$ cat src/rtl/mac_seq_ctrl.sv
// Job sequencer for the external int8/fp16 MAC: loads a bias, streams operand pairs, presents the result.
// Optional: define MAC_SEQ_STALL_CNT_EN to add the stat_stall input-starvation counter.
module mac_seq_ctrl #(
  parameter int LEN_W = 8
) (
  input  logic             clk,
  input  logic             rst_n,
  input  logic             start,
  input  logic             abort,
  input  logic             cfg_mode,
  input  logic [LEN_W-1:0] cfg_len,
  input  logic [27:0]      cfg_bias_int,
  input  logic [17:0]      cfg_bias_fp,
  output logic             busy,
  input  logic             in_valid,
  output logic             in_ready,
  input  logic [15:0]      in_value,
  input  logic [15:0]      in_weight,
  output logic             mac_mode,
  output logic [15:0]      mac_value,
  output logic [15:0]      mac_weight,
  output logic [27:0]      mac_ints,
  output logic [17:0]      mac_fps,
  input  logic [27:0]      mac_intr,
  input  logic [17:0]      mac_fpr,
  output logic             out_valid,
  input  logic             out_ready,
  output logic             out_mode,
  output logic [27:0]      out_int,
`ifdef MAC_SEQ_STALL_CNT_EN
  output logic [15:0]      stat_stall,
`endif
  output logic [17:0]      out_fp
);

  typedef enum logic [1:0] {
    S_IDLE = 2'd0,
    S_ACC  = 2'd1,
    S_DONE = 2'd2
  } state_e;

  state_e           state_q, state_d;
  logic [27:0]      acc_int_q, acc_int_d;
  logic [17:0]      acc_fp_q, acc_fp_d;
  logic [LEN_W-1:0] cnt_q, cnt_d;
  logic [LEN_W-1:0] len_q, len_d;
  logic             mode_q, mode_d;
  logic [27:0]      out_int_q, out_int_d;
  logic [17:0]      out_fp_q, out_fp_d;
  logic             out_mode_q, out_mode_d;
  logic [LEN_W-1:0] cnt_inc;

  assign cnt_inc = cnt_q + LEN_W'(1);

  // NOTE: every signal written here gets its default first, so no path leaves it unassigned (no latch).
  always_comb begin
    state_d   = state_q;
    acc_int_d = acc_int_q;
    acc_fp_d  = acc_fp_q;
    cnt_d     = cnt_q;
    len_d     = len_q;
    mode_d    = mode_q;
    unique case (state_q)
      S_IDLE: begin
        if (start) begin
          mode_d    = cfg_mode;
          len_d     = cfg_len;
          acc_int_d = cfg_bias_int;
          acc_fp_d  = cfg_bias_fp;
          cnt_d     = '0;
          state_d   = (cfg_len == '0) ? S_DONE : S_ACC;
        end
      end
      S_ACC: begin
        if (abort) begin
          state_d = S_IDLE;
        end else if (in_valid) begin
          if (mode_q) acc_fp_d  = mac_fpr;
          else        acc_int_d = mac_intr;
          cnt_d = cnt_inc;
          if (cnt_inc == len_q) state_d = S_DONE;
        end
      end
      S_DONE: begin
        if (abort || out_ready) state_d = S_IDLE;
      end
      default: state_d = S_IDLE;
    endcase
  end

  // Result registers only load on the way into DONE, so a new start cannot disturb the last result.
  always_comb begin
    out_int_d  = out_int_q;
    out_fp_d   = out_fp_q;
    out_mode_d = out_mode_q;
    if (state_d == S_DONE) begin
      out_int_d  = acc_int_d;
      out_fp_d   = acc_fp_d;
      out_mode_d = mode_d;
    end
  end

  // NOTE: sequential state uses non-blocking assignments so all flops update together at the edge.
  always_ff @(posedge clk or negedge rst_n) begin
    if (!rst_n) begin
      state_q    <= S_IDLE;
      acc_int_q  <= '0;
      acc_fp_q   <= '0;
      cnt_q      <= '0;
      len_q      <= '0;
      mode_q     <= 1'b0;
      out_int_q  <= '0;
      out_fp_q   <= '0;
      out_mode_q <= 1'b0;
    end else begin
      state_q    <= state_d;
      acc_int_q  <= acc_int_d;
      acc_fp_q   <= acc_fp_d;
      cnt_q      <= cnt_d;
      len_q      <= len_d;
      mode_q     <= mode_d;
      out_int_q  <= out_int_d;
      out_fp_q   <= out_fp_d;
      out_mode_q <= out_mode_d;
    end
  end

  assign busy      = (state_q == S_ACC) || (state_q == S_DONE);
  assign in_ready  = (state_q == S_ACC);
  assign out_valid = (state_q == S_DONE);
  assign out_int   = out_int_q;
  assign out_fp    = out_fp_q;
  assign out_mode  = out_mode_q;

  assign mac_mode   = mode_q;
  assign mac_value  = in_value;
  assign mac_weight = in_weight;
  assign mac_ints   = acc_int_q;
  assign mac_fps    = acc_fp_q;

`ifdef MAC_SEQ_STALL_CNT_EN
  logic [15:0] stall_q, stall_d;

  always_comb begin
    stall_d = stall_q;
    if (state_q == S_IDLE && start) begin
      stall_d = '0;
    end else if (state_q == S_ACC && !in_valid && stall_q != 16'hFFFF) begin
      stall_d = stall_q + 16'd1;
    end
  end

  always_ff @(posedge clk or negedge rst_n) begin
    if (!rst_n) stall_q <= '0;
    else        stall_q <= stall_d;
  end

  assign stat_stall = stall_q;
`endif

endmodule

$ cat config.mk
export PLATFORM = ihp-sg13g2
export DESIGN_NAME = mac_seq_ctrl
export DESIGN_NICKNAME = d
export VERILOG_FILES = /design/src/rtl/mac_seq_ctrl.sv
export SDC_FILE = /design/constraint.sdc
export NUM_CORES = 1
export LEC_CHECK = 0
export BUFFER_PORTS_ARGS = -buffer_cell sg13g2_buf_4
export CAP_MARGIN = 20
export CORE_MARGIN = 20
export CORE_UTILIZATION = 52
export CTS_BUF_LIST = sg13g2_buf_4 sg13g2_buf_8
export CTS_CLUSTER_DIAMETER = 120
export DETAILED_ROUTE_END_ITERATION = 8
export PLACE_DENSITY = 0.93
export SLEW_MARGIN = 10
export SYNTH_ARGS = -nofsm -noshare
export SYNTH_HDL_FRONTEND = slang
export SYNTH_SLANG_ARGS = --single-unit
$ cat constraint.sdc
create_clock -name clk -period 3.67 [get_ports clk]
set_input_delay 0.734 -clock clk [delete_from_list [all_inputs] [get_ports clk]]
set_output_delay 0.734 -clock clk [all_outputs]
set_load 0.03 [all_outputs]
==> results.md, run 1 <==
- Status: finished, violations left
- Failing checks: max-fanout violations
- Clock Tree Buf Depth: 2
- Final hold violations: 0
- Final Power: 0.00344 W
- Setup_tns: 0 ns
- DIE WIDTH: 173 um
- # H-tree levels: 4
- DRC: 0
- Endpoints failing setup: 0
- Total global routing overflow: 0
- Clock sink total: 112
- Max frequency: 0.471 GHz
- Synth Instances: between 400 and 500
- CP arrival: 2.33 ns
- Relative slew slack: 0.850
- Netlist cell types: 32
- Cts hold-fix bufs: 0
- Largest net degree at the start of global routing: 17
- Unrepaired setup endpoints after global routing: no
- Non-filler instance count after layout: between 600 and 700
- Worst-Skew Late Latency: around 0.33 ns
- # diodes: 0
- Worst vdd ir: 3390 uV
- Worst reg2reg path startpoint: cnt_q[0]
- Worst Reg2Reg Path Length in Cells: 8
- Startpoint Class: flop
- Hold Path Depth: 1
- Starting Density: 0.540
- Placer Congestion: 0.631
- Leakage Power: 420 nW
- Post-DP HPWL: 18700 um
- Max Cap Viol: 0
- Fin crit share: 0.578
- Via count of the first global-routing pass: 4413
- Worst-path maximum fanout: 8
- Syn Nets: 593
- Pwr per Cell Area: 282 nW/um^2
- Mapped cell area: 9190 um^2
- Hold Path Origin: cnt_q[7]
- First-pass GRT wire length: 33300 um
- CTS-repair resized insts: 0
- Chip Height: 173 um
- Final nets: roughly 800
- Avg Vias per Cell: between 6 and 7
- Kind of end point of the critical path: flop
- Port-buffer cells: a little over 200
- Ratio of cells with drive above 1 in the final layout: 0.356
- CP required: 3.88 ns
- Routed wire length: 22300 um
- Vias: approximately 4.1k
- Drt wl/cell: ~34 um
- Routed Antenna Nets: 0
- Total GRT Usage: 0.0996
- TAP cells: 0
- Worst Tran Pin Value: 0.377 ns
- Max-fanout violation count: 1
- CTS tree: done
- 1st-iter DRT viols: 232
- Post-CTS setup buffers: 0
- CP Class: reg -> reg
- Core area: 17000 um^2
- Cells after DPL: 643
- Die area: roughly 30000 um^2
- Final Max Slew Viols: 0
- Root buf cell: buf_4
- Fin crit period: 2.12 ns
- Post-synthesis sequential area ratio: 0.597
- Yosys reg bits: 112
- Rows: 34
- Worst Clk Skew: 0.00601 ns
- Clock-pin slew of the registers on the worst-case setup and hold paths: 0.04 ns
- R2r setup slk: 1.55 ns
- TritonCTS Buffers: 17
- Final Hold Slack: roughly 0.32 ns
- P&R area growth vs syn: 32.8%
- Worst hold-check path type: reg -> reg
- Worst Hold End: cnt_q[7]
- # IOs: 268
- 1st-pass router iterations: 4
- Synth Area per Inst: 20.2 um^2
- Syn. warnings: 1
- Initial antenna violation count: 0
- Reg2reg end: out_fp[4]
## routing by layer
layer   routed length, um  vias to the layer above  track usage  part of all wire
Metal2              12100                     1969        0.263              0.54
Metal4                909                        0      0.00419             0.041
Metal3               9230                      130        0.146              0.41
Metal1                  -                     2037            -                 -
Metal5                  0                        -            0                 0
## critical path, stage by stage, from the launching register on
cell and delay, ns:
dfrbpq_1 0.26, and4_1 0.28, xnor2_1 0.10, or4_2 0.25, a221oi_1 0.15, a21o_2 0.23
buf_1 0.24, buf_1 0.27, mux2_2 0.23
## cell families (layout without fill, tap and decap cells)
group / after synthesis / after routing / synth area share
flip-flops: 112 / 112 / 0.597
buffers and inverters: 111 / 317 / 0.101
multiplexers: 57 / 57 / 0.115
AND/OR/NAND/NOR: 49 / 49 / 0.0486
AO/OA/AOI/OAI: 118 / 118 / 0.128
XOR/XNOR: 7 / 7 / 0.0111
## metrics by stage
| step | setup slack, ns | cell area, um^2 | utilization |
|---|---|---|---|
| after floorplan | 1.84 | 9190 | - |
| after global placement | 1.38 | 11800 | 0.694 |
| after detailed placement | 1.28 | 11800 | 0.694 |
| after CTS | 1.55 | 12200 | 0.717 |
| after global routing | 1.44 | 12200 | 0.717 |
| final | 1.55 | 12200 | 0.717 |
## layout make-up
class | count | area, um^2
flip-flops and latches | 112 | 5490
fillers | 670 | 4820
repair buffers | 246 | 3260
multi-input cells | 231 | 2780
clock buffers | 17 | 392
inverters | 54 | 294
## cell usage in the layout (no fill, tap or decap), drive strengths merged
cell type | netlist | routed
dfrbpq | 112 | 112
nor2b | 3 | 3
or2 | 3 | 3
nand3 | 4 | 4
xnor2 | 6 | 6
nand2 | 12 | 12
or4 | 2 | 2
nor3 | 2 | 2
buf | 57 | 263
inv | 54 | 54
nand4 | 2 | 2
and4 | 1 | 1
nand2b | 6 | 6
a21o | 3 | 3
mux2 | 57 | 57
nor4 | 2 | 2
a221oi | 1 | 1
a22oi | 46 | 46
nor2 | 6 | 6
a21oi | 6 | 6
xor2 | 1 | 1
o21ai | 62 | 62
and3 | 1 | 1
and2 | 4 | 4
nand3b | 1 | 1
## registers in the layout, summed over array words and instances (netlist names)
signal / count
out_mode: 1
cnt_q: 8
mac_mode: 1
len_q: 8
mac_ints: 28
state_q: 2
mac_fps: 18
out_int: 28
out_fp: 18
## report_power, final
part           total [W]  internal [W]  switching [W]
sequential       0.00204       0.00195      0.0000946
clock           0.000603      0.000329       0.000274
combinational   0.000798      0.000360       0.000438
## worst max path at each step
stage | start | to
after CTS | cnt_q[0] | out_fp[4]
final | cnt_q[0] | out_fp[4]
after global routing | cnt_q[1] | out_fp[4]
after floorplan | in_valid | out_fp[10]
after detailed placement | in_valid | out_int[12]
after global placement | in_valid | out_int[0]
## cell usage after synthesis
cell	number	area [um^2]
dfrbpq_1	112	5490
o21ai_1	62	562
inv_1	54	294
mux2_1	47	853
a22oi_1	46	499
buf_1	43	312
nand2_1	12	87.1
mux2_2	10	200
nand2b_1	6	54.4
nor2_1	6	43.5
xnor2_1	6	87.1
a21oi_1	5	45.4
buf_4	5	72.6
and2_1	4	36.3
buf_8	4	94.3
nand3_1	4	36.3
buf_16	3	136
nor2b_1	3	27.2
or2_1	3	27.2
a21o_1	2	25.4
buf_2	2	18.1
nand4_1	2	21.8
nor3_1	2	18.1
nor4_1	2	21.8
or4_2	2	32.7
a21o_2	1	14.5
a21oi_2	1	14.5
a221oi_1	1	14.5
and3_1	1	12.7
and4_1	1	14.5
nand3b_1	1	12.7
xor2_1	1	14.5
Power figures use the tool's default switching activity.
==> inputs of run 2 (changes only) <==
Settings changed: ABC_AREA set to 1, CORE_UTILIZATION 52 to 44, PLACE_DENSITY 0.93 to 0.84.
Clock period 3.67 ns to 1.9 ns, I/O delays scaled along.
==> run 2 against run 1 <==
Compared with the run above: the run still ends with max-fanout violations unresolved; synthesized area grew 1.7%; hold slack worse by 0.018 ns; flip-flop and latch count did not move; clock-buffer cell count did not move; sequential share of layout area fell by 2.0 points; die area is 15% higher; worst setup slack worse by 1.4 ns; non-clock buffer count rose by 34; final cell count increased by 23%; synthesized cell count up 28%; maximum frequency is 22% higher.
==> results.md, run 2 <==
- Netlist cell types: 20 (-38%)
- Most frequent cell after synthesis: nand2_1
- Rows: 37 (+8.8%)
- Final Max Slew Viols: 0 (unchanged)
- TritonCTS Buffers: 17 (unchanged)
- Vias: 4857 (+17%)
- Endpoints failing setup: 0 (unchanged)
- Synth Instances: 581 (+28%)
- Synth Area per Inst: 16.1 um^2 (-21%)
- Placed cell area: 12400 um^2 (+4.5%)
- Starting Density: 0.460 (-0.0801)
- Pwr per Cell Area: 568 nW/um^2 (+100%)
- # diodes: 0 (unchanged)
- Max Cap Viol: 0 (unchanged)
- Worst-path maximum fanout: 8 (unchanged)
- Root buf cell: buf_8
- Avg Vias per Cell: 5.99 (-4.4%)
- Post-DP HPWL: 20400 um (+9.1%)
- Metal2 Resource Use GR: 0.250 (-0.0124)
- Chip Height: 186 um (+7.4%)
- Pre-CTS setup slack: 0.0637 ns (-1.22 ns)
- Routed Antenna Nets: 0 (unchanged)
- # IOs: 268 (unchanged)
- Cell area after layout: 12800 um^2 (+4.7%)
- Max-fanout violation count: 1 (unchanged)
- CP arrival: 1.85 ns (-0.48 ns)
- Setup_tns: 0 ns (unchanged)
- Port-buffer cells: 203 (unchanged)
- CP required: 2.01 ns (-1.87 ns)
- Pint: 0.00542 W (+110%)
- Routed wire length: 24600 um (+11%)
- DRC: 0 (unchanged)
- Initial antenna violation count: 0 (unchanged)
- Core area: 20300 um^2 (+19%)
- Worst hold-check path type: reg -> reg
- Largest area contributor in the netlist: dfrbpq_1
- Largest net degree at the start of global routing: 17 (unchanged)
- Die area: 34500 um^2 (+15%)
- Post-synth top flop: dfrbpq_1
- Clock Tree Buf Depth: 2 (unchanged)
- Worst vdd ir: 9480 uV (+180%)
- # H-tree levels: 4 (unchanged)
- Relative slew slack: 0.855 (+0.00505)
- Failing checks: max-fanout violations
- CP Class: reg -> reg
- Final core utilization: 0.628 (-0.0890)
- Reg power frac: 0.574 (-0.019)
- Cts hold-fix bufs: 0 (unchanged)
- Total global routing overflow: 0 (unchanged)
- Drt wl/cell: 30.3 um (-10%)
- 1st-pass router iterations: 5 (+1)
- Power share of the clock group: 0.163 (-0.012)
- Clock sink total: 112 (unchanged)
- Clock-pin slew of the registers on the worst-case setup and hold paths: 0.03 ns (about the same)
- Metal4 usage: 0.00381 (-0.000384)
- Most common cell after layout, fill and taps aside: buf_4
- Most used routing layer: Metal2
- Psw: 0.00184 W (+130%)
- DIE WIDTH: 186 um (+7.4%)
- Ratio of cells with drive above 1 in the final layout: 0.303 (-0.0527)
- Final hold violations: 0 (unchanged)
- Post-synth top cells: nand2_1, dfrbpq_1, inv_1, o21ai_1, nand3_1
- Share of the synthesized area in the top cell type: 0.587 (-0.0102)
- Syn. warnings: 1 (unchanged)
- Startpoint Class: flop
- Most area-consuming cells after synthesis: dfrbpq_1, nand2_1, o21ai_1
- Worst Clk Skew: 0.00629 ns (+0.000280 ns)
- Fin crit period: 1.74 ns (-0.380 ns)
- Mapped cell area: 9350 um^2 (+1.7%)
- Yosys reg bits: 112 (unchanged)
- 1st-iter DRT viols: 382 (+65%)
- Worst Tran Pin Value: 0.364 ns (-0.0127 ns)
- Unrepaired setup endpoints after global routing: no
- Placer Congestion: 0.580 (-8.2%)
- Metal3 Track Usage GR: 0.141 (-0.00550)
- Via count of the first global-routing pass: 4988 (+13%)
- Worst setup margin: 0.159 ns (-1.39 ns)
- Worst-Skew Late Latency: 0.23 ns (-0.10 ns)
- Total GRT Usage: 0.0954 (-0.00424)
- Final Hold Slack: 0.301 ns (-0.0177 ns)
- Syn Nets: 720 (+21%)
- Fin crit share: 0.916 (+0.338)
- CTS tree: done
- Status: finished, violations left
- Most frequent cells in the layout: buf_4, nand2_1, dfrbpq_1, inv_1, o21ai_1
- First-pass GRT wire length: 36500 um (+9.3%)
- Leakage Power: 579 nW (+38%)
- Kind of end point of the critical path: flop
- TAP cells: 0 (unchanged)
- Post-synthesis sequential area ratio: 0.587 (-0.0102)
- P&R area growth vs syn: 36.7%
- Switching Fraction: 0.253 (+0.0186)
- Max frequency: 0.574 GHz (+22%)
- Combinational Power Share: 0.263 (+0.031)
- Final nets: 952 (+19%)
run 2: cell count changes after synthesis, sizes merged, moves of 6 or more:
cell	previous run	this run
buf	57	67
inv	54	67
mux2	57	1
nand2	12	140
nand3	4	58
nor2	6	12
run 2: kinds of logic after synthesis:
| family | count (synthesis) | share of synthesized area |
|---|---|---|
| flip-flops | 112 | 0.587 |
| AND/OR/NAND/NOR | 221 | 0.187 |
| buffers and inverters | 134 | 0.104 |
| AO/OA/AOI/OAI | 111 | 0.117 |
| multiplexers | 1 | 0.00194 |
| XOR/XNOR | 2 | 0.00310 |
run 2: cell type report:
cell class / count / area (um^2)
fillers: 1022 / 7560
clock buffers: 17 / 401
multi-input cells: 335 / 2890
inverters: 67 / 365
repair buffers: 280 / 3630
flip-flops and latches: 112 / 5490
run 2: path summary, 6_finish.rpt:
path	start	to	slack (ns)	cells after the start
min in group asynchronous	rst_n	out_int[27]	0.52	2
worst max-delay path	cnt_q[1]	out_int[27]	0.16	13
worst max register to register	cnt_q[1]	out_int[27]	0.16	13
worst min-delay path	out_int[1]	out_int[1]	0.30	2
max in group asynchronous	rst_n	out_int[8]	1.00	3
worst min register to register	out_int[1]	out_int[1]	0.30	2
run 2: routing by layer:
| layer | vias to the layer above | routed length [um] | part of all wire |
|---|---|---|---|
| Metal5 | - | 2 | 0.000081 |
| Metal4 | 2 | 1140 | 0.046 |
| Metal3 | 194 | 10200 | 0.42 |
| Metal2 | 2238 | 13200 | 0.54 |
| Metal1 | 2423 | - | - |
run 2: timing repair:
action,CTS,global route
endpoints found under the setup margin,0,46
setup buffers,0,3
resized for setup,0,1
run 2: power groups by stage:
stage | clock (W) | combinational [W] | sequential (W)
floorplan | 0 | 0.000515 | 0.00460
global placement | 0 | 0.00187 | 0.00418
detailed placement | 0 | 0.00192 | 0.00420
CTS | 0.00121 | 0.00193 | 0.00417
global route | 0.00128 | 0.00204 | 0.00421
finish | 0.00118 | 0.00191 | 0.00417
run 2: through the flow:
step	total power [W]	instances
floorplan	0.00511	581
global placement	0.00605	789
detailed placement	0.00611	791
CTS	0.00730	808
global route	0.00753	811
finish	0.00726	811
run 2: worst max-delay path: stages, from the launching register on:
cell,delay [ns]
dfrbpq_1,0.22
nand3_1,0.17
nor2_2,0.13
nand3_1,0.13
nand2b_1,0.07
nand2_1,0.09
xnor2_1,0.12
nor2_1,0.09
nand3_1,0.14
buf_4,0.13
buf_4,0.09
buf_1,0.14
nand3_1,0.06
nand2_1,0.06
